This run uses the ASAP7 PDK with modified .lib files. The gates' delay, capacitance and power values were changed, so the results differ from those of the original ASAP7. The other PDK files (.lef, .gds, wire RC) are unchanged.

**src/rtl/pdm_mic_pkg.sv**
```systemverilog
// pdm_mic_pkg: shared widths, sample type and register offsets for the PDM microphone peripheral
package pdm_mic_pkg;
  localparam int PCM_W = 16;
  localparam int FIFO_ADDR_W = 4;
  typedef logic signed [PCM_W-1:0] pcm_sample_t;
  localparam logic [3:0] REG_DATA = 4'h0;
  localparam logic [3:0] REG_STATUS = 4'h4;
  localparam logic [3:0] REG_CTRL = 4'h8;
endpackage

```
**src/rtl/pcm_peak_tracker.sv**
```systemverilog
// pcm_peak_tracker: running maximum of saturated |sample| over every valid strobe
module pcm_peak_tracker
  import pdm_mic_pkg::*;
#(
  parameter int DATA_W = PCM_W
) (
  input  logic              clk,
  input  logic              rst,
  input  logic              clr,
  input  logic              valid,
  input  logic [DATA_W-1:0] sample,
  output logic [DATA_W-2:0] peak_abs
);
  logic [DATA_W-2:0] peak_q, peak_d, mag, base;
  logic [DATA_W-1:0] neg;
  // magnitude with the most negative code saturated; clear applies before a same-cycle sample
  always_comb begin
    neg = -sample;
    mag = sample == {1'b1, {(DATA_W-1){1'b0}}} ? {(DATA_W-1){1'b1}}
        : sample[DATA_W-1] ? neg[DATA_W-2:0] : sample[DATA_W-2:0];
    base = clr ? '0 : peak_q;
    peak_d = valid && mag > base ? mag : base;
  end
  // peak register
  always_ff @(posedge clk) begin
    if (rst) peak_q <= '0;
    else peak_q <= peak_d;
  end
  assign peak_abs = peak_q;
endmodule

```
**src/rtl/pcm_sample_fifo.sv**
```systemverilog
// pcm_sample_fifo: 16-deep FWFT PCM sample buffer with level, sticky overflow and threshold irq (optional peak meter: PCM_FIFO_PEAK_EN)
module pcm_sample_fifo
  import pdm_mic_pkg::*;
#(
  parameter int ADDR_W = FIFO_ADDR_W,
  parameter int DATA_W = PCM_W
) (
  input  logic              clk,
  input  logic              rst,
  input  logic [DATA_W-1:0] pcm_in,
  input  logic              pcm_valid,
  input  logic              rd_pop,
  input  logic              flush,
  input  logic              ovf_clr,
  input  logic              irq_en,
  input  logic [ADDR_W:0]   irq_thresh,
  output logic [DATA_W-1:0] rd_data,
  output logic [ADDR_W:0]   level,
  output logic              empty,
  output logic              full,
  output logic              overflow,
  output logic              irq
`ifdef PCM_FIFO_PEAK_EN
  ,
  input  logic              peak_clr,
  output logic [DATA_W-2:0] peak_abs
`endif
);
  localparam int DEPTH = 2 ** ADDR_W;
  logic [DATA_W-1:0] mem_q [DEPTH];
  logic [ADDR_W:0] wr_q, wr_d, rd_q, rd_d;
  logic ovf_q, ovf_d, pop_ok, push, ovf_evt;
  assign level = wr_q - rd_q;
  assign empty = level == '0;
  assign full = level == (ADDR_W+1)'(DEPTH);
  assign overflow = ovf_q;
  assign rd_data = empty ? '0 : mem_q[rd_q[ADDR_W-1:0]];
  assign irq = irq_en && level >= irq_thresh && irq_thresh != '0;
  // a pop frees the slot for a same-cycle write when full; flush overrides everything
  always_comb begin
    pop_ok = rd_pop && !empty;
    push = pcm_valid && (!full || pop_ok);
    ovf_evt = pcm_valid && full && !pop_ok;
    wr_d = flush ? '0 : wr_q + (ADDR_W+1)'(push);
    rd_d = flush ? '0 : rd_q + (ADDR_W+1)'(pop_ok);
    ovf_d = flush ? 1'b0 : ovf_evt ? 1'b1 : ovf_clr ? 1'b0 : ovf_q;
  end
  // pointer and overflow state
  always_ff @(posedge clk) begin
    if (rst) begin
      wr_q <= '0;
      rd_q <= '0;
      ovf_q <= 1'b0;
    end else begin
      wr_q <= wr_d;
      rd_q <= rd_d;
      ovf_q <= ovf_d;
    end
  end
  // sample storage, not reset
  always_ff @(posedge clk) begin
    if (push && !flush) mem_q[wr_q[ADDR_W-1:0]] <= pcm_in;
  end
`ifdef PCM_FIFO_PEAK_EN
  pcm_peak_tracker #(.DATA_W(DATA_W)) u_peak (
    .clk(clk),
    .rst(rst),
    .clr(peak_clr),
    .valid(pcm_valid),
    .sample(pcm_in),
    .peak_abs(peak_abs)
  );
`endif
endmodule

```
**config.mk**
```make
export PLATFORM = asap7
export DESIGN_NAME = pcm_sample_fifo
export DESIGN_NICKNAME = d
export VERILOG_FILES = /design/src/rtl/pdm_mic_pkg.sv /design/src/rtl/pcm_peak_tracker.sv /design/src/rtl/pcm_sample_fifo.sv
export SDC_FILE = /design/constraint.sdc
export NUM_CORES = 1
export LEC_CHECK = 0
export ABC_AREA = 0
export BC_NLDM_LIB_FILES = /design/modified/asap7sc7p5t_AO_RVT_FF_nldm_211120.lib /design/modified/asap7sc7p5t_INVBUF_RVT_FF_nldm_220122.lib /design/modified/asap7sc7p5t_OA_RVT_FF_nldm_211120.lib /design/modified/asap7sc7p5t_SIMPLE_RVT_FF_nldm_211120.lib /design/modified/asap7sc7p5t_SEQ_RVT_FF_nldm_220123.lib
export BUFFER_PORTS_ARGS = -buffer_cell BUFx2_ASAP7_75t_R
export CORE_UTILIZATION = 65
export CORNER = BC
export CTS_CLUSTER_DIAMETER = 50
export DETAILED_ROUTE_END_ITERATION = 12
export PLACE_DENSITY = 0.84
export SLEW_MARGIN = 10
export SYNTH_ARGS = -nofsm -noshare
export SYNTH_HDL_FRONTEND = slang
export SYNTH_SLANG_ARGS = --single-unit
```
**constraint.sdc**
```tcl
# times in ps, capacitances in fF
create_clock -name clk -period 470 [get_ports clk]
set_clock_uncertainty 15 [all_clocks]
set_input_delay 94 -clock clk [delete_from_list [all_inputs] [get_ports clk]]
set_output_delay 94 -clock clk [all_outputs]
set_load 0.5 [all_outputs]
```
**asap7_excerpts/config.mk**
```make
# From asap7/config.mk (excerpt)
# The design's config.mk overrides what is set with ?=.
export DONT_USE_CELLS          = *x1p*_ASAP7* *xp*_ASAP7*
export DONT_USE_CELLS          += SDF* ICG*
export MIN_ROUTING_LAYER       ?= M2
export MIN_CLK_ROUTING_LAYER   ?= M4
export MAX_ROUTING_LAYER       ?= M7
```
**asap7_excerpts/tech.lef**
```lef
# From asap7/lef/asap7_tech_1x_201209.lef (excerpt)
LAYER M1
  TYPE ROUTING ;
  DIRECTION VERTICAL ;
  PITCH 0.036 ;
  WIDTH 0.018 ;
END M1
LAYER M2
  TYPE ROUTING ;
  DIRECTION HORIZONTAL ;
  WIDTH 0.018 ;
  PITCH 0.045 0.036 ;
END M2
LAYER M3
  TYPE ROUTING ;
  DIRECTION VERTICAL ;
  PITCH 0.036 ;
  WIDTH 0.018 ;
END M3
LAYER M4
  TYPE ROUTING ;
  DIRECTION HORIZONTAL ;
  PITCH 0.048 ;
  WIDTH 0.024 ;
END M4
LAYER M5
  TYPE ROUTING ;
  DIRECTION VERTICAL ;
  PITCH 0.048 ;
  WIDTH 0.024 ;
END M5
LAYER M6
  TYPE ROUTING ;
  DIRECTION HORIZONTAL ;
  PITCH 0.064 ;
  WIDTH 0.032 ;
END M6
LAYER M7
  TYPE ROUTING ;
  DIRECTION VERTICAL ;
  PITCH 0.064 ;
  WIDTH 0.032 ;
  TYPE ROUTING ;
  DIRECTION VERTICAL ;
END M7
# From asap7/lef/asap7sc7p5t_28_R_1x_220121a.lef (excerpt)
SITE asap7sc7p5t
  CLASS CORE ;
  SIZE 0.054 BY 0.270 ;
END asap7sc7p5t
```
**asap7_excerpts/setRC.tcl**
```tcl
# From asap7/setRC.tcl (excerpt)
# kohm/um and fF/um, for estimates until the routed wires are extracted.
set_layer_rc -layer M2 -resistance 4.62311E-02 -capacitance 1.84542E-01
set_layer_rc -layer M3 -resistance 3.63251E-02 -capacitance 1.53955E-01
set_layer_rc -layer M4 -resistance 2.03083E-02 -capacitance 1.89434E-01
set_layer_rc -layer M5 -resistance 1.93005E-02 -capacitance 1.71593E-01
set_layer_rc -layer M6 -resistance 1.18619E-02 -capacitance 1.76146E-01
set_layer_rc -layer M7 -resistance 1.25311E-02 -capacitance 1.47030E-01
set_wire_rc -signal -resistance 3.23151E-02 -capacitance 1.73323E-01
set_wire_rc -clock -resistance 5.13971E-02 -capacitance 1.44549E-01
```
**asap7_excerpts/modified/cells.lib**
```liberty
/* modified .lib: these are not the original PDK's values */
/* Excerpt of the modified library that the flow read. It holds, for a selection of cell families,
   the type with the most total area after synthesis of the first run. Some cells of the worst setup
   path after layout of the first run are included. Some of that path's arcs have their delay table,
   with only the index points near the path's slews and loads. The other tables are samples, cut to
   their first index points. Units and nominal conditions, the same in each file, are given once.
   Everything else is left out. */
/* /design/modified/asap7sc7p5t_AO_RVT_FF_nldm_211120.lib (modified) */
library (asap7sc7p5t_AO_RVT_FF_nldm_211120) {
  delay_model : table_lookup;
  capacitive_load_unit (1,ff);
  leakage_power_unit : "1pW";
  time_unit : "1ps";
  voltage_unit : "1V";
  input_threshold_pct_fall : 50;
  input_threshold_pct_rise : 50;
  nom_voltage : 0.77;
  output_threshold_pct_fall : 50;
  output_threshold_pct_rise : 50;
  slew_lower_threshold_pct_fall : 10;
  slew_lower_threshold_pct_rise : 10;
  slew_upper_threshold_pct_fall : 90;
  slew_upper_threshold_pct_rise : 90;
  lu_table_template (delay_template_7x7_x1) {
    variable_1 : input_net_transition;
    variable_2 : total_output_net_capacitance;
  }
  cell (AO21x1_ASAP7_75t_R) {
    area : 0.08748;
    leakage_power () {
      value : 111.541;
    }
    pin (Y) {
      direction : output;
      function : "(A1 * A2) + (B)";
      max_capacitance : 46.08;
      timing () {
        related_pin : "A1";
        timing_sense : positive_unate;
        timing_type : combinational;
        cell_rise (delay_template_7x7_x1) {
          index_1 ("5, 10, 20");
          index_2 ("0.72, 1.44, 2.88");
          values ( \
            "11.5672, 13.7011, 17.5232", \
            "12.3908, 14.5282, 18.3452", \
            "13.7545, 15.9309, 19.7886" \
          );
        }
      }
    }
    pin (A1) {
      direction : input;
      capacitance : 0.496006;
      rise_capacitance : 0.496006;
      fall_capacitance : 0.489278;
    }
    pin (A2) {
      direction : input;
      capacitance : 0.507338;
      rise_capacitance : 0.507338;
      fall_capacitance : 0.507201;
    }
    pin (B) {
      direction : input;
      capacitance : 0.50757;
      rise_capacitance : 0.501454;
      fall_capacitance : 0.50757;
    }
  }
}
/* /design/modified/asap7sc7p5t_INVBUF_RVT_FF_nldm_220122.lib (modified) */
library (asap7sc7p5t_INVBUF_RVT_FF_nldm_211120) {
  lu_table_template (delay_template_7x7_x1) {
    variable_1 : input_net_transition;
    variable_2 : total_output_net_capacitance;
  }
  cell (BUFx2_ASAP7_75t_R) {
    area : 0.0729;
    leakage_power () {
      value : 111.333;
    }
    pin (Y) {
      direction : output;
      function : "A";
      max_capacitance : 92.16;
      timing () {
        related_pin : "A";
        timing_sense : positive_unate;
        timing_type : combinational;
        cell_fall (delay_template_7x7_x1) {
          index_1 ("5, 10, 20");
          index_2 ("1.44, 2.88, 5.76");
          values ( \
            "8.84077, 10.2996, 12.8179", \
            "9.92178, 11.3818, 13.8807", \
            "11.9847, 13.4504, 15.9511" \
          );
        }
      }
    }
    pin (A) {
      direction : input;
      capacitance : 0.582812;
      rise_capacitance : 0.582812;
      fall_capacitance : 0.582473;
    }
  }
  cell (BUFx6f_ASAP7_75t_R) {
    area : 0.1458;
    pin (Y) {
      direction : output;
      function : "A";
      max_capacitance : 184.32;
      timing () {
        related_pin : "A";
        timing_sense : positive_unate;
        timing_type : combinational;
        cell_fall (delay_template_7x7_x1) {
          index_1 ("20, 40, 80");
          index_2 ("23.04, 46.08");
          values ( \
            "16.9253, 23.0424", \
            "20.0508, 26.1893", \
            "24.493, 30.6541" \
          );
        }
      }
    }
    pin (A) {
      direction : input;
      capacitance : 1.34649;
      rise_capacitance : 1.34649;
      fall_capacitance : 1.34292;
    }
  }
  cell (INVx1_ASAP7_75t_R) {
    area : 0.04374;
    leakage_power () {
      value : 38.161;
    }
    pin (Y) {
      direction : output;
      function : "!A";
      max_capacitance : 46.08;
      timing () {
        related_pin : "A";
        timing_sense : negative_unate;
        timing_type : combinational;
        cell_rise (delay_template_7x7_x1) {
          index_1 ("5, 10, 20");
          index_2 ("0.72, 1.44, 2.88");
          values ( \
            "4.89066, 6.75026, 10.3917", \
            "6.28242, 8.33379, 11.9588", \
            "8.25202, 10.9769, 15.2706" \
          );
        }
      }
    }
    pin (A) {
      direction : input;
      capacitance : 0.717902;
      rise_capacitance : 0.717862;
      fall_capacitance : 0.717902;
    }
  }
}
/* /design/modified/asap7sc7p5t_OA_RVT_FF_nldm_211120.lib (modified) */
library (asap7sc7p5t_OA_RVT_FF_nldm_211120) {
  lu_table_template (delay_template_7x7_x1) {
    variable_1 : input_net_transition;
    variable_2 : total_output_net_capacitance;
  }
  power_lut_template (power_template_7x7_x1) {
    variable_1 : input_transition_time;
    variable_2 : total_output_net_capacitance;
  }
  cell (OA211x2_ASAP7_75t_R) {
    area : 0.11664;
    pin (Y) {
      direction : output;
      function : "(A1 * B * C) + (A2 * B * C)";
      max_capacitance : 92.16;
      timing () {
        related_pin : "A2";
        timing_sense : positive_unate;
        timing_type : combinational;
        cell_fall (delay_template_7x7_x1) {
          index_1 ("160, 320");
          index_2 ("1.44, 2.88");
          values ( \
            "48.6167, 51.5643", \
            "65.1434, 68.4053" \
          );
        }
      }
    }
    pin (A1) {
      direction : input;
      capacitance : 0.454579;
      rise_capacitance : 0.450777;
      fall_capacitance : 0.454579;
    }
    pin (A2) {
      direction : input;
      capacitance : 0.479152;
      rise_capacitance : 0.478856;
      fall_capacitance : 0.479152;
    }
    pin (B) {
      direction : input;
      capacitance : 0.367094;
      rise_capacitance : 0.367094;
      fall_capacitance : 0.361444;
    }
    pin (C) {
      direction : input;
      capacitance : 0.375699;
      rise_capacitance : 0.375699;
      fall_capacitance : 0.368879;
    }
  }
  cell (OA21x2_ASAP7_75t_R) {
    area : 0.10206;
    leakage_power () {
      value : 100.634;
    }
    pin (Y) {
      direction : output;
      function : "(A1 * B) + (A2 * B)";
      max_capacitance : 92.16;
      internal_power () {
        related_pin : "B";
        when : "(!A1 * A2)";
        rise_power (power_template_7x7_x1) {
          index_1 ("5, 10, 20");
          index_2 ("1.44, 2.88");
          values ( \
            "0.316173, 0.330805", \
            "0.307582, 0.321242", \
            "0.300656, 0.310432" \
          );
        }
      }
    }
    pin (A1) {
      direction : input;
      capacitance : 0.51942;
      rise_capacitance : 0.512501;
      fall_capacitance : 0.51942;
    }
    pin (A2) {
      direction : input;
      capacitance : 0.544732;
      rise_capacitance : 0.544732;
      fall_capacitance : 0.544674;
    }
    pin (B) {
      direction : input;
      capacitance : 0.53451;
      rise_capacitance : 0.53451;
      fall_capacitance : 0.528572;
    }
  }
}
/* /design/modified/asap7sc7p5t_SIMPLE_RVT_FF_nldm_211120.lib (modified) */
library (asap7sc7p5t_SIMPLE_RVT_FF_nldm_250407) {
  lu_table_template (delay_template_7x7) {
    variable_1 : input_net_transition;
    variable_2 : total_output_net_capacitance;
  }
  power_lut_template (power_template_7x7) {
    variable_1 : input_transition_time;
    variable_2 : total_output_net_capacitance;
  }
  cell (AND3x1_ASAP7_75t_R) {
    area : 0.08748;
    cell_leakage_power : 86.4063;
    leakage_power () {
      value : 86.4063;
    }
    pin (Y) {
      direction : output;
      function : "(A * B * C)";
      max_capacitance : 46.08;
      timing () {
        related_pin : "C";
        timing_sense : positive_unate;
        timing_type : combinational;
        cell_fall (delay_template_7x7) {
          index_1 ("10, 20, 40");
          index_2 ("0.72, 1.44");
          values ( \
            "7.99265, 9.18276", \
            "9.74451, 10.9543", \
            "12.2056, 13.4592" \
          );
        }
      }
    }
    pin (A) {
      direction : input;
      capacitance : 0.679455;
      rise_capacitance : 0.678519;
      fall_capacitance : 0.679455;
    }
    pin (B) {
      direction : input;
      capacitance : 0.636945;
      rise_capacitance : 0.636945;
      fall_capacitance : 0.625327;
    }
    pin (C) {
      direction : input;
      capacitance : 0.671234;
      rise_capacitance : 0.671234;
      fall_capacitance : 0.658817;
    }
  }
  cell (MAJx2_ASAP7_75t_R) {
    area : 0.13122;
    cell_leakage_power : 92.6681;
    leakage_power () {
      value : 92.6681;
    }
    pin (Y) {
      direction : output;
      function : "(A * B) + (A * C) + (B * C)";
      max_capacitance : 92.16;
      timing () {
        related_pin : "A";
        timing_sense : positive_unate;
        timing_type : combinational;
        cell_rise (delay_template_7x7) {
          index_1 ("5, 10, 20");
          index_2 ("1.44, 2.88");
          values ( \
            "12.2244, 14.1157", \
            "13.2869, 15.1752", \
            "15.3885, 17.2713" \
          );
        }
      }
    }
    pin (A) {
      direction : input;
      capacitance : 0.759102;
      rise_capacitance : 0.759102;
      fall_capacitance : 0.75875;
    }
    pin (B) {
      direction : input;
      capacitance : 1.4383;
      rise_capacitance : 1.4256;
      fall_capacitance : 1.4383;
    }
    pin (C) {
      direction : input;
      capacitance : 1.23862;
      rise_capacitance : 1.23569;
      fall_capacitance : 1.23862;
    }
  }
  cell (NAND2x1_ASAP7_75t_R) {
    area : 0.08748;
    cell_leakage_power : 89.818;
    leakage_power () {
      value : 89.818;
    }
    pin (Y) {
      direction : output;
      function : "(!A) + (!B)";
      max_capacitance : 46.08;
      timing () {
        related_pin : "A";
        timing_sense : negative_unate;
        timing_type : combinational;
        cell_rise (delay_template_7x7) {
          index_1 ("5, 10");
          index_2 ("0.72, 1.44");
          values ( \
            "6.20395, 7.80576", \
            "7.51518, 9.12656" \
          );
        }
      }
      internal_power () {
        related_pin : "B";
        rise_power (power_template_7x7) {
          index_1 ("5, 10");
          index_2 ("0.72, 1.44");
          values ( \
            "0.271942, 0.29732", \
            "0.248027, 0.270045" \
          );
        }
      }
    }
    pin (A) {
      direction : input;
      capacitance : 1.23004;
      rise_capacitance : 1.23004;
      fall_capacitance : 1.19165;
    }
    pin (B) {
      direction : input;
      capacitance : 1.23183;
      rise_capacitance : 1.22999;
      fall_capacitance : 1.23183;
    }
  }
  cell (NOR2x1_ASAP7_75t_R) {
    area : 0.08748;
    cell_leakage_power : 49.084;
    leakage_power () {
      value : 49.084;
    }
    pin (Y) {
      direction : output;
      function : "(!A * !B)";
      max_capacitance : 46.08;
      timing () {
        related_pin : "A";
        timing_sense : negative_unate;
        timing_type : combinational;
        cell_rise (delay_template_7x7) {
          index_1 ("5, 10, 20");
          index_2 ("0.72, 1.44");
          values ( \
            "5.07968, 6.49394", \
            "5.9921, 7.4515", \
            "7.16759, 8.9076" \
          );
        }
      }
    }
    pin (A) {
      direction : input;
      capacitance : 0.827974;
      rise_capacitance : 0.80009;
      fall_capacitance : 0.827974;
    }
    pin (B) {
      direction : input;
      capacitance : 0.839184;
      rise_capacitance : 0.839184;
      fall_capacitance : 0.837695;
    }
  }
  cell (OR3x1_ASAP7_75t_R) {
    area : 0.08748;
    cell_leakage_power : 73.5348;
    leakage_power () {
      value : 73.5348;
    }
    pin (Y) {
      direction : output;
      function : "(A) + (B) + (C)";
      max_capacitance : 46.08;
      timing () {
        related_pin : "B";
        timing_sense : positive_unate;
        timing_type : combinational;
        cell_fall (delay_template_7x7) {
          index_1 ("10, 20, 40");
          index_2 ("0.72, 1.44");
          values ( \
            "19.0583, 21.4626", \
            "21.1263, 23.5287", \
            "24.4282, 26.9097" \
          );
        }
      }
    }
    pin (A) {
      direction : input;
      capacitance : 0.568715;
      rise_capacitance : 0.568715;
      fall_capacitance : 0.567646;
    }
    pin (B) {
      direction : input;
      capacitance : 0.533473;
      rise_capacitance : 0.52327;
      fall_capacitance : 0.533473;
    }
    pin (C) {
      direction : input;
      capacitance : 0.562253;
      rise_capacitance : 0.550852;
      fall_capacitance : 0.562253;
    }
  }
  cell (XNOR2x2_ASAP7_75t_R) {
    area : 0.16038;
    cell_leakage_power : 168.258;
    leakage_power () {
      value : 168.258;
    }
    pin (Y) {
      direction : output;
      function : "(A * B) + (!A * !B)";
      max_capacitance : 92.16;
      timing () {
        related_pin : "A";
        timing_sense : non_unate;
        timing_type : combinational;
        cell_rise (delay_template_7x7) {
          index_1 ("5, 10");
          index_2 ("1.44, 2.88, 5.76");
          values ( \
            "19.6985, 21.8526, 25.7198", \
            "20.7962, 22.9553, 26.8187" \
          );
        }
      }
    }
    pin (A) {
      direction : input;
      capacitance : 1.20129;
      rise_capacitance : 1.19417;
      fall_capacitance : 1.20129;
    }
    pin (B) {
      direction : input;
      capacitance : 1.12592;
      rise_capacitance : 1.12592;
      fall_capacitance : 1.01922;
    }
  }
}
/* /design/modified/asap7sc7p5t_SEQ_RVT_FF_nldm_220123.lib (modified) */
library (asap7sc7p5t_SEQ_RVT_FF_nldm_220123) {
  lu_table_template (delay_template_7x7) {
    variable_1 : input_net_transition;
    variable_2 : total_output_net_capacitance;
  }
  power_lut_template (passive_power_template_7x1) {
    variable_1 : input_transition_time;
  }
  cell (DFFHQNx1_ASAP7_75t_R) {
    area : 0.2916;
    leakage_power () {
      value : 119.051;
    }
    pin (QN) {
      direction : output;
      function : "IQN";
      max_capacitance : 46.08;
    }
    pin (CLK) {
      direction : input;
      capacitance : 0.51679;
      rise_capacitance : 0.512275;
      fall_capacitance : 0.51679;
      internal_power () {
        when : "(!D * !QN)";
        fall_power (passive_power_template_7x1) {
          index_1 ("5, 10");
          values ( \
            "1.04381, 1.03539" \
          );
        }
      }
    }
    pin (D) {
      direction : input;
      capacitance : 0.615136;
      rise_capacitance : 0.615136;
      fall_capacitance : 0.613063;
    }
    ff (IQN,IQNN) {
      clocked_on : "CLK";
      next_state : "!D";
    }
  }
  cell (DFFHQNx3_ASAP7_75t_R) {
    area : 0.32076;
    pin (QN) {
      direction : output;
      function : "IQN";
      max_capacitance : 92.16;
      timing () {
        related_pin : "CLK";
        timing_sense : non_unate;
        timing_type : rising_edge;
        cell_fall (delay_template_7x7) {
          index_1 ("5, 10");
          index_2 ("2.88, 5.76, 11.52");
          values ( \
            "44.2702, 49.0745, 56.5885", \
            "45.6674, 50.4706, 57.9861" \
          );
        }
      }
    }
    pin (CLK) {
      direction : input;
      capacitance : 0.516952;
      rise_capacitance : 0.512832;
      fall_capacitance : 0.516952;
    }
    pin (D) {
      direction : input;
      capacitance : 0.615425;
      rise_capacitance : 0.615425;
      fall_capacitance : 0.613321;
    }
    ff (IQN,IQNN) {
      clocked_on : "CLK";
      next_state : "!D";
    }
  }
}
```
# results with the modified .lib
The excerpt's cells in the synthesized netlist of the first run
{ "synth_cells_by_type": {"columns": ["cell", "n", "area_um2"], "rows": [
  ["DFFHQNx1", 267, 77.857],
  ["NAND2x1", 274, 23.970],
  ["OA21x2", 226, 23.066],
  ["OA211x2", 132, 15.396],
  ["OR3x1", 153, 13.384],
  ["BUFx2", 135, 9.842],
  ["AND3x1", 89, 7.786],
  ["INVx1", 148, 6.474],
  ["AO21x1", 67, 5.861],
  ["XNOR2x2", 8, 1.283],
  ["MAJx2", 4, 0.525],
  ["NOR2x1", 6, 0.525],
  ["BUFx6f", 1, 0.146],
  ["other types (18)", 43, 4.622],
  ["total", 1553, 190.736]
]} }

Slew, load and delay along the final worst setup path of the first run
With extracted wires. A load is pins plus wire; the timer also models wire resistance, so a delay can differ from the table's value at that load.
{ "layout_launch": {"path_kind": "register -> output", "launch_clk_at_ps": 47.5} }
{ "layout_arcs": {"columns": ["cell", "arc", "edges", "input_wire_delay_ps", "input_slew_ps", "output_load_fF", "cell_delay_ps"], "rows": [
  ["DFFHQNx3", "CLK->QN", "rise->fall", 0.0, 8.2, 5.62, 49.6],
  ["BUFx6f", "A->Y", "fall->fall", 0.3, 24.9, 40.33, 14.5],
  ["BUFx16f", "A->Y", "fall->fall", 21.3, 69.3, 95.07, 22.3],
  ["OA211x2", "A2->Y", "fall->fall", 59.7, 188.0, 0.96, 50.5],
  ["OR3x1", "B->Y", "fall->fall", 0.2, 12.7, 1.19, 21.1],
  ["AND3x1", "C->Y", "fall->fall", 0.2, 11.2, 1.21, 8.9],
  ["OA21x2", "A2->Y", "fall->fall", 0.2, 5.7, 0.68, 14.5],
  ["BUFx2", "A->Y", "fall->fall", 0.1, 6.8, 0.63, 8.4]
]} }
{ "layout_path_end": {"arrival_time_ps": 319.3, "required_time_ps": 361.0, "slack_ps": 41.7} }

# results with the modified .lib
==> impl_metrics.sql, run 1 <==
INSERT INTO impl_metrics (metric_group, metric, value, unit) VALUES
('status', 'outcome', 'complete, no violations', ''),
('clocking', 'cts-root-buf', 'BUFx4', ''),
('final_layout', 'fraction_of_final_layout_cells_with_drive_strength_greater_than_1', '0.3338', ''),
('final_layout', 'area.growth.synth_to_final', '2.935', '%'),
('timing', 'timing_max_transition_violations_final', '0', ''),
('timing', 'finalSetupViolations', '0', ''),
('yosys', 'netlist-cell-type-count', '31', ''),
('worst_setup_path', 'worst_setup_path_start_kind', 'flop', ''),
('route', 'avgRoutedWirePerCell', '2.485', 'um'),
('die', 'ioPinCount', '53', ''),
('yosys', 'synthDominantAreaCellType', 'DFFHQNx1', ''),
('global_routing', 'grt_util_all_layers', '0.1333', ''),
('route', 'm3_length', '2.019', 'mm'),
('route', 'postRouteWirelength', '4.110', 'mm'),
('yosys', 'synth_area_per_cell', '0.1228', 'um2'),
('route', 'drc_errors', '0', ''),
('timing', 'timing.final.hold_violations', '0', ''),
('min_path', 'hp-class', 'flop to flop', ''),
('clocking', 'post_cts.resized_instances', '0', ''),
('placed_design', 'detailedPlacementHpwl', '2.459', 'mm'),
('worst_setup_path', 'reg2reg_slack', '105', 'ps'),
('clocking', 'clkSlewWorstSetupHoldPaths', '8', 'ps'),
('timing', 'hold_ws', '23.50', 'ps'),
('clocking', 'cts_num_sinks', '267', ''),
('die', 'die_w', '19.13', 'um'),
('route', 'initialDrtViolationCount', '358', ''),
('clocking', 'cts_tree', 'built', ''),
('yosys', 'yosysMostFrequentCell', 'NAND2x1', ''),
('global_routing', 'vias_in_the_first_global_route', '12170', ''),
('final_layout', 'layout.nets', '1540', ''),
('clocking', 'cts.path.max_buffers', '3', ''),
('yosys', 'synth_top_cell_area_share', '0.4082', ''),
('yosys', 'mappedNetlistArea', '190.7', 'um2'),
('power_and_ir_drop', 'power.leakage', '139.0', 'nW'),
('timing', 'clock.fmax', '2335', 'MHz'),
('yosys', 'post_synthesis_async_set_or_reset_flop_share', '0', ''),
('timing', 'timing.final.crit_period', '428.3', 'ps'),
('yosys', 'synth_fp_nets', '1582', ''),
('worst_setup_path', 'timing.critical_path.fanout_max', '99', ''),
('route', 'via_per_instance_ratio', '8.343', ''),
('clocking', 'post-cts-setup-buffer-count', '0', ''),
('route', 'm4WireLength', '521', 'um'),
('power_and_ir_drop', 'power_density', '12140', 'mW/mm2'),
('worst_setup_path', 'crit_path_end_kind', 'primary output', ''),
('clocking', 'htree_levels', '1', ''),
('worst_setup_path', 'cp.arrival', '319', 'ps'),
('worst_setup_path', 'req_time_crit_path', '361', 'ps'),
('route', 'drt_first_pass_iters', '4', ''),
('route', 'wl_m2', '1.470', 'mm'),
('die', 'floorplan.core_area', '290.3', 'um2'),
('flow_run', 'max-cap-violations', '0', ''),
('yosys', 'synth.yosys.seq_area_share', '0.4082', ''),
('route', 'antenna_violating_nets_left', '0', ''),
('power_and_ir_drop', 'finalPower', '2.383', 'mW'),
('die', 'placementRows', '63', ''),
('yosys', 'ys_top_cells_by_area', 'DFFHQNx1 41%, NAND2x1 13%, OA21x2 12%', ''),
('clocking', 'worstSkewPairLatency', '48', 'ps'),
('placed_design', 'place.port_buffers', '52', ''),
('yosys', 'synth.top_cells.by_count', '274 x NAND2x1, 267 x DFFHQNx1, 226 x OA21x2, 153 x OR3x1, 148 x INVx1', ''),
('yosys', 'postSynth.topFlopCell', 'DFFHQNx1', ''),
('timing', 'rsz0062_at_grt', 'no', ''),
('die', 'die_area', '366.0', 'um2'),
('global_routing', 'grt_max_degree', '137', ''),
('global_routing', 'grt_remaining_overflow', '0', ''),
('yosys', 'post_synth_inst_count', '1553', ''),
('clocking', 'tritoncts.num_buffers', '30', ''),
('final_layout', 'insertedDiodeCount', '0', ''),
('global_routing', 'wire_length_of_the_first_global_routing_pass', '6.297', 'mm'),
('route', 'num_vias', '13800', ''),
('yosys', 'postSynthRegisterBits', '267', ''),
('clocking', 'post_cts_hold_buffer_count', '0', ''),
('worst_setup_path', 'worst-setup-path-type', 'flop to primary output', ''),
('die', 'starting_density', '0.6571', ''),
('placed_design', 'finalWeightedCongestion', '0.5659', ''),
('timing', 'layout_worst_path_cycle_share', '0.9113', ''),
('timing', 'worstMarginPinSlew', '213.8', 'ps'),
('yosys', 'synth.yosys.warnings', '1', ''),
('timing', 'max_slew_margin', '0.3320', ''),
('die', 'chipHeight', '19.13', 'um'),
('final_layout', 'final_area', '196.3', 'um2'),
('power_and_ir_drop', 'ir_worst_vdd', '4716', 'uV'),
('timing', 'fin_tns_setup', '0', 'ps'),
('final_layout', 'finish.utilization', '0.6764', ''),
('placed_design', 'postPlaceCellArea', '189.2', 'um2');
==> power breakdown <==
group / leakage [nW] / internal, mW / switching, mW / total, mW
registers: 30.8 / 1.34 / 0.0304 / 1.37
logic: 101 / 0.192 / 0.111 / 0.303
clock network: 7.12 / 0.414 / 0.300 / 0.714
total: 139 / 1.94 / 0.440 / 2.38
==> placed cells by master, fill, tap and decap left out <==
master | synthesis | final
AND3x1 | 89 | 89
BUFx8 | 0 | 28
OAI22x1 | 1 | 1
AND2x2 | 10 | 10
OR4x1 | 3 | 3
DFFHQNx3 | 0 | 1
BUFx3 | 11 | 17
AND5x1 | 2 | 2
NAND2x1 | 274 | 274
OR5x1 | 2 | 2
INVx3 | 1 | 2
XNOR2x2 | 8 | 8
INVx1 | 148 | 148
AOI21x1 | 1 | 1
DFFHQNx1 | 267 | 266
XOR2x2 | 1 | 1
AO22x1 | 1 | 1
AND4x1 | 1 | 1
OR3x1 | 153 | 153
BUFx6f | 1 | 3
NOR2x1 | 6 | 6
BUFx4f | 0 | 7
OA211x2 | 132 | 132
BUFx2 | 135 | 61
MAJx2 | 4 | 4
AOI211x1 | 1 | 1
FAx1 | 1 | 1
OAI21x1 | 2 | 2
BUFx4 | 0 | 3
AO31x2 | 1 | 1
BUFx16f | 0 | 1
INVx4 | 1 | 1
OA21x2 | 226 | 226
AO211x2 | 1 | 1
INVx2 | 2 | 3
AO21x1 | 67 | 67
==> kinds of logic (layout without fill, tap and decap cells) <==
logic type / after synthesis / count (layout) / share of synthesized area
AND/OR/NAND/NOR: 540 / 540 / 0.2486
XOR/XNOR: 9 / 9 / 0.007568
flip-flops: 267 / 267 / 0.4082
buffers and inverters: 299 / 274 / 0.09280
AO/OA/AOI/OAI: 433 / 433 / 0.2390
adder cells (fa/ha/maj): 5 / 5 / 0.003822
==> metal layers <==
metal,up-vias,global-route usage,share of wire
M7,-,0,0
M6,0,0,0
M5,0,0.02140,0.024
M4,129,0.02089,0.13
M3,1081,0.2789,0.49
M2,7465,0.3247,0.36
M1,5125,-,-
==> flip-flops by register name, indices dropped and copies added (netlist names) <==
name	flops
mem_q	256
wr_q	5
rd_q	5
overflow	1
==> worst paths after layout <==
kind	startpoint	endpoint	depth (start not counted)
hold / removal	overflow	overflow	2
setup reg to reg	rd_q[1]	mem_q[1][12]	9
hold reg to reg	overflow	overflow	2
setup / recovery	rd_q[0]	rd_data[10]	7
==> through the flow <==
| step | instances | setup WS, ps |
|---|---|---|
| final | 1654 | 41.69 |
| after global routing | 1654 | 32.34 |
| after CTS | 1653 | 43.89 |
| after detailed placement | 1604 | 95.68 |
| after global placement | 1604 | 100.8 |
| after floorplan | 1553 | 158.3 |
==> worst max-delay path, stage by stage (launching register included) <==
cell and delay (ps):
DFFHQNx3 50, BUFx6f 14, BUFx16f 22, OA211x2 51
OR3x1 21, AND3x1 9, OA21x2 15, BUFx2 8
==> area by class of cell <==
cell class	instances	area [um2]
multi-input combinational	987	95.18
fill	1548	93.92
sequential	267	77.89
inverter	152	6.751
clock buffer	47	6.678
timing repair buffer	73	6.036
tap	126	3.674
clock inverter	2	0.1312
Power figures use the tool's default switching activity.
==> run 2, diff against run 1 <==
Settings changed: CORE_UTILIZATION 65 to 62, CTS_CLUSTER_DIAMETER 50 to 15, PLACE_DENSITY 0.84 to 0.81.
Clock period 470 ps to 480 ps, I/O delays scaled along.
# results with the modified .lib
==> impl_metrics.sql, run 2 (synthesis results as in run 1) <==
INSERT INTO impl_metrics (metric_group, metric, value, unit) VALUES
('route', 'm3_length', '2.004', 'mm'),
('route', 'postRouteWirelength', '4.144', 'mm'),
('global_routing', 'grt_max_degree', '101', ''),
('power_and_ir_drop', 'ir_worst_vdd', '3419', 'uV'),
('power_and_ir_drop', 'power_density', '11930', 'mW/mm2'),
('worst_setup_path', 'critical_path.slowest_cell', 'DFFHQNx3', ''),
('global_routing', 'grt_util_all_layers', '0.1287', ''),
('min_path', 'hp-class', 'flop to flop', ''),
('min_path', 'holdPathEnd', 'overflow', ''),
('clocking', 'post_cts.resized_instances', '0', ''),
('worst_setup_path', 'reg2regPathDepth', '9', ''),
('worst_setup_path', 'r2r-start', 'rd_q[0]', ''),
('final_layout', 'layout.nets', '1541', ''),
('timing', 'timing.final.crit_period', '450.0', 'ps'),
('worst_setup_path', 'cp.arrival', '339', 'ps'),
('timing', 'fin_tns_setup', '0', 'ps'),
('clocking', 'worstSkewPairLatency', '48', 'ps'),
('power_and_ir_drop', 'netSwitchingFraction', '0.1839', ''),
('timing', 'layout_worst_path_cycle_share', '0.9374', ''),
('route', 'drt_first_pass_iters', '4', ''),
('global_routing', 'grt_remaining_overflow', '0', ''),
('final_layout', 'final_cells', '1661', ''),
('timing', 'worstMarginPinSlew', '250.2', 'ps'),
('timing', 'rsz0062_at_grt', 'no', ''),
('route', 'drc_errors', '0', ''),
('final_layout', 'area.growth.synth_to_final', '3.050', '%'),
('min_path', 'worstHoldPathCells', '2', ''),
('clocking', 'tritoncts.num_buffers', '30', ''),
('timing', 'timing_max_transition_violations_final', '0', ''),
('die', 'die_area', '381.8', 'um2'),
('power_and_ir_drop', 'finalPower', '2.344', 'mW'),
('placed_design', 'finalWeightedCongestion', '0.5765', ''),
('clocking', 'cts_tree', 'built', ''),
('route', 'via_per_instance_ratio', '8.182', ''),
('min_path', 'hold_start', 'overflow', ''),
('power_and_ir_drop', 'p_sw', '431.1', 'uW'),
('power_and_ir_drop', 'power.leakage', '138.6', 'nW'),
('worst_setup_path', 'reg2reg_slack', '98', 'ps'),
('worst_setup_path', 'timing.critical_path.fanout_max', '100', ''),
('clocking', 'cts.path.max_buffers', '3', ''),
('worst_setup_path', 'req_time_crit_path', '369', 'ps'),
('final_layout', 'insertedDiodeCount', '0', ''),
('route', 'num_vias', '13590', ''),
('die', 'chipHeight', '19.54', 'um'),
('worst_setup_path', 'worst_setup_path_start_kind', 'flop', ''),
('die', 'die_w', '19.54', 'um'),
('timing', 'timing.final.hold_violations', '0', ''),
('power_and_ir_drop', 'power.sequential.fraction', '0.571', ''),
('worst_setup_path', 'critical_path_cell_by_cell', 'BUFx6f, OA211x2, OR3x1, AND3x1, OA21x2, BUFx2', ''),
('final_layout', 'final_cell_mix', '274 x NAND2x1, 266 x DFFHQNx1, 226 x OA21x2, 153 x OR3x1, 148 x INVx1', ''),
('final_layout', 'fraction_of_final_layout_cells_with_drive_strength_greater_than_1', '0.3359', ''),
('die', 'floorplan.core_area', '302.3', 'um2'),
('worst_setup_path', 'crit_path_max_incr_delay', '74', 'ps'),
('placed_design', 'place_inst', '1608', ''),
('flow_run', 'max-cap-violations', '0', ''),
('clocking', 'clkSlewWorstSetupHoldPaths', '7', 'ps'),
('global_routing', 'wire_length_of_the_first_global_routing_pass', '6.357', 'mm'),
('power_and_ir_drop', 'power_frac_clock', '0.303', ''),
('placed_design', 'place.port_buffers', '52', ''),
('die', 'placementRows', '64', ''),
('route', 'wl_m2', '1.520', 'mm'),
('die', 'ioPinCount', '53', ''),
('die', 'starting_density', '0.6309', ''),
('route', 'initialDrtViolationCount', '322', ''),
('global_routing', 'vias_in_the_first_global_route', '12080', ''),
('worst_setup_path', 'regToRegEndpoint', 'mem_q[9][9]', ''),
('route', 'antenna_violating_nets_left', '0', ''),
('worst_setup_path', 'worst-setup-path-type', 'flop to primary output', ''),
('clocking', 'cts_num_sinks', '267', ''),
('clocking', 'post_cts_hold_buffer_count', '0', ''),
('clocking', 'post-cts-setup-buffer-count', '0', ''),
('placed_design', 'detailedPlacementHpwl', '2.490', 'mm'),
('final_layout', 'layout_commonest_cell', 'NAND2x1', ''),
('final_layout', 'largest_register_ff_count', '256', ''),
('status', 'outcome', 'complete, no violations', ''),
('route', 'avgRoutedWirePerCell', '2.495', 'um'),
('timing', 'clock.fmax', '2222', 'MHz'),
('timing', 'max_slew_margin', '0.2180', ''),
('route', 'm4WireLength', '514', 'um'),
('timing', 'finalSetupViolations', '0', ''),
('clocking', 'cts-root-buf', 'BUFx4', ''),
('power_and_ir_drop', 'power_frac_comb', '0.126', ''),
('worst_setup_path', 'crit_path_end_kind', 'primary output', ''),
('power_and_ir_drop', 'cell_internal_pwr', '1.913', 'mW'),
('clocking', 'htree_levels', '1', '');
==> run 2: critical path: cells and delay by family, from the launching register on <==
kind | cells | cell delay (ps)
buffers and inverters | 2 | 34
and+or+nand+nor | 2 | 28
DFF | 1 | 74
AOI/OAI and AO/OA | 2 | 69
==> run 2: worst max path at each step <==
stage          startpoint     endpoint  slack, ps  cells after the start
5_1_grt           rd_q[0]  rd_data[10]         32                      6
3_5_place_dp      rd_q[0]   rd_data[9]        100                      8
3_3_place_gp      rd_q[0]  rd_data[12]        105                      8
4_1_cts           rd_q[0]   rd_data[9]         48                      8
6_report          rd_q[0]  rd_data[14]         30                      6
2_1_floorplan     rd_q[1]  rd_data[10]        166                     10
==> run 2: cell type report <==
type,count,area (um2)
Fill cell,1569,105.8
Tap cell,128,3.732
Clock inverter,1,0.05832
Clock buffer,52,6.998
Multi-Input combinational cell,987,95.18
Sequential cell,267,77.89
Timing Repair Buffer,74,5.949
Inverter,152,6.751
==> run 2: stage by stage <==
step,hold slack [ps],cell area (um2),setup slack [ps],util
global placement,22.97,189.3,104.8,0.6261
global route,25.45,196.6,31.82,0.6501
detailed placement,22.88,189.5,100.1,0.6268
floorplan,21.76,190.7,166.3,-
finish,23.32,196.6,30.03,0.6501
CTS,23.40,196.6,48.18,0.6501
==> run 2: per-layer routing <==
| layer | vias up | part of all wire | GRT usage |
|---|---|---|---|
| M7 | - | 0 | 0 |
| M6 | 0 | 0 | 0 |
| M5 | 0 | 0.025 | 0.02306 |
| M4 | 105 | 0.12 | 0.02351 |
| M3 | 980 | 0.48 | 0.2641 |
| M2 | 7374 | 0.37 | 0.3131 |
| M1 | 5131 | - | - |
==> run 2: power by group through the flow <==
stage / Sequential, mW / Combinational [mW] / Clock, mW
after floorplan: 1.36 / 0.257 / 0
after global placement: 1.37 / 0.289 / 0
after detailed placement: 1.37 / 0.291 / 0
after CTS: 1.34 / 0.292 / 0.710
after global routing: 1.34 / 0.304 / 0.737
final: 1.34 / 0.294 / 0.710
==> run 3, diff against run 2 <==
Settings changed: CORE_MARGIN set to 1, CORE_UTILIZATION 62 to 56, PLACE_DENSITY 0.81 to 0.77.
Clock period 480 ps to 390 ps, I/O delays scaled along.
# results with the modified .lib
==> impl_metrics.sql, run 3 (synthesis results as in run 1) <==
INSERT INTO impl_metrics (metric_group, metric, value, unit) VALUES
('worst_setup_path', 'cp.arrival', '307', 'ps'),
('route', 'num_vias', '13890', ''),
('clocking', 'cts-root-buf', 'BUFx4', ''),
('clocking', 'post_cts_hold_buffer_count', '0', ''),
('power_and_ir_drop', 'netSwitchingFraction', '0.1849', ''),
('worst_setup_path', 'worst_setup_path_start_kind', 'flop', ''),
('worst_setup_path', 'crit_path_max_incr_delay', '55', 'ps'),
('clocking', 'worstSkewPairLatency', '49', 'ps'),
('placed_design', 'postPlaceCellArea', '190.1', 'um2'),
('clocking', 'clkSlewWorstSetupHoldPaths', '9', 'ps'),
('final_layout', 'final_cell_mix', '274 x NAND2x1, 266 x DFFHQNx1, 226 x OA21x2, 153 x OR3x1, 148 x INVx1', ''),
('die', 'die_area', '418.4', 'um2'),
('power_and_ir_drop', 'power_frac_clock', '0.305', ''),
('placed_design', 'place.port_buffers', '52', ''),
('status', 'failed_checks', 'negative setup slack', ''),
('worst_setup_path', 'crit_path_start', 'rd_q[0]', ''),
('clocking', 'cts_tree', 'built', ''),
('global_routing', 'grt_util_all_layers', '0.1230', ''),
('worst_setup_path', 'r2r-start', 'rd_q[0]', ''),
('timing', 'hold_ws', '16.29', 'ps'),
('die', 'ioPinCount', '53', ''),
('die', 'chipHeight', '20.46', 'um'),
('status', 'outcome', 'finished with violations', ''),
('final_layout', 'final_area', '197.3', 'um2'),
('worst_setup_path', 'worst-setup-path-type', 'flop to primary output', ''),
('route', 'wl_m2', '1.609', 'mm'),
('timing', 'finalSetupViolations', '5', ''),
('final_layout', 'layout.nets', '1549', ''),
('timing', 'fin_ws', '-10.17', 'ps'),
('final_layout', 'layout_commonest_cell', 'NAND2x1', ''),
('global_routing', 'wire_length_of_the_first_global_routing_pass', '6.501', 'mm'),
('power_and_ir_drop', 'power.sequential.fraction', '0.569', ''),
('timing', 'timing.final.crit_period', '400.2', 'ps'),
('route', 'drc_errors', '0', ''),
('route', 'postRouteWirelength', '4.323', 'mm'),
('timing', 'fin_tns_setup', '-34.67', 'ps'),
('worst_setup_path', 'crit_family', 'compound AO/OA/AOI/OAI gates', ''),
('power_and_ir_drop', 'p_sw', '535.6', 'uW'),
('route', 'initialDrtViolationCount', '381', ''),
('placed_design', 'finalWeightedCongestion', '0.5747', ''),
('die', 'die_w', '20.46', 'um'),
('timing', 'timing_max_transition_violations_final', '0', ''),
('power_and_ir_drop', 'power.leakage', '139.8', 'nW'),
('power_and_ir_drop', 'finalPower', '2.897', 'mW'),
('power_and_ir_drop', 'ir_worst_vdd', '4333', 'uV'),
('clocking', 'post-cts-setup-buffer-count', '0', ''),
('worst_setup_path', 'timing.critical_path.fanout_max', '127', ''),
('power_and_ir_drop', 'power_density', '14690', 'mW/mm2'),
('worst_setup_path', 'crit_path_end_kind', 'primary output', ''),
('timing', 'clock.fmax', '2499', 'MHz'),
('timing', 'max_slew_margin', '0.2270', ''),
('final_layout', 'insertedDiodeCount', '0', ''),
('flow_run', 'max-cap-violations', '0', ''),
('timing', 'rsz0062_at_grt', 'no', ''),
('min_path', 'hp-class', 'input port to flop', ''),
('clocking', 'cts_num_sinks', '267', ''),
('die', 'starting_density', '0.5642', ''),
('timing', 'layout_worst_path_cycle_share', '1.026', ''),
('power_and_ir_drop', 'cell_internal_pwr', '2.362', 'mW'),
('global_routing', 'grt_max_degree', '128', ''),
('route', 'drt_first_pass_iters', '4', ''),
('final_layout', 'area.growth.synth_to_final', '3.424', '%'),
('route', 'avgRoutedWirePerCell', '2.586', 'um'),
('worst_setup_path', 'cp_num_buf_inv', '2', ''),
('route', 'via_per_instance_ratio', '8.305', ''),
('worst_setup_path', 'critical_path_cell_by_cell', 'BUFx6f, OA211x2, OR3x1, AND3x1, OA21x2, BUFx2', ''),
('route', 'm4WireLength', '442', 'um'),
('route', 'm3_length', '2.132', 'mm'),
('placed_design', 'place_ws', '64.07', 'ps'),
('clocking', 'cts.path.max_buffers', '3', ''),
('timing', 'worstMarginPinSlew', '247.4', 'ps'),
('worst_setup_path', 'critical_path.slowest_cell', 'OA211x2', ''),
('global_routing', 'grt_remaining_overflow', '0', ''),
('min_path', 'hold_start', 'rst', ''),
('route', 'antenna_violating_nets_left', '0', ''),
('worst_setup_path', 'req_time_crit_path', '297', 'ps'),
('clocking', 'tritoncts.num_buffers', '31', ''),
('placed_design', 'detailedPlacementHpwl', '2.560', 'mm'),
('power_and_ir_drop', 'power_frac_comb', '0.127', ''),
('clocking', 'htree_levels', '1', ''),
('global_routing', 'vias_in_the_first_global_route', '12040', ''),
('die', 'floorplan.core_area', '338.1', 'um2'),
('timing', 'timing.final.hold_violations', '0', ''),
('final_layout', 'largest_register_ff_count', '256', ''),
('clocking', 'post_cts.resized_instances', '0', ''),
('final_layout', 'fraction_of_final_layout_cells_with_drive_strength_greater_than_1', '0.3372', ''),
('die', 'placementRows', '68', '');
-- run 3: final timing paths --
path	slack, ps	cells after the start	end
setup / recovery	-10	6	rd_data[15]
hold / removal	16	2	rd_q[4]
setup reg to reg	81	10	mem_q[13][2]
hold reg to reg	24	2	overflow
-- run 3: cell type report --
type | count | area (um2)
repair buffers | 81 | 6.503
flip-flops and latches | 267 | 77.89
well taps | 136 | 3.966
clock inverters | 1 | 0.07290
clock buffers | 48 | 6.911
multi-input cells | 987 | 95.18
fillers | 1752 | 140.8
inverters | 152 | 6.751
-- run 3: per-layer routing --
metal,track usage,part of all wire
M6,0,0
M2,0.2935,0.37
M5,0.02726,0.032
M4,0.01916,0.10
M7,0,0
M3,0.2566,0.49
-- run 3: per-stage QoR --
stage	util	instances
2_1_floorplan	-	1553
3_3_place_gp	0.5623	1621
3_5_place_dp	0.5623	1621
4_1_cts	0.5830	1670
5_1_grt	0.5835	1672
6_report	0.5835	1672
-- run 3: power groups by stage --
| stage | clock network, mW | logic, mW | registers [mW] |
|---|---|---|---|
| 2_1_floorplan | 0 | 0.316 | 1.68 |
| 3_3_place_gp | 0 | 0.361 | 1.68 |
| 6_report | 0.882 | 0.368 | 1.65 |
| 5_1_grt | 0.916 | 0.380 | 1.65 |
| 3_5_place_dp | 0 | 0.364 | 1.68 |
| 4_1_cts | 0.884 | 0.365 | 1.65 |
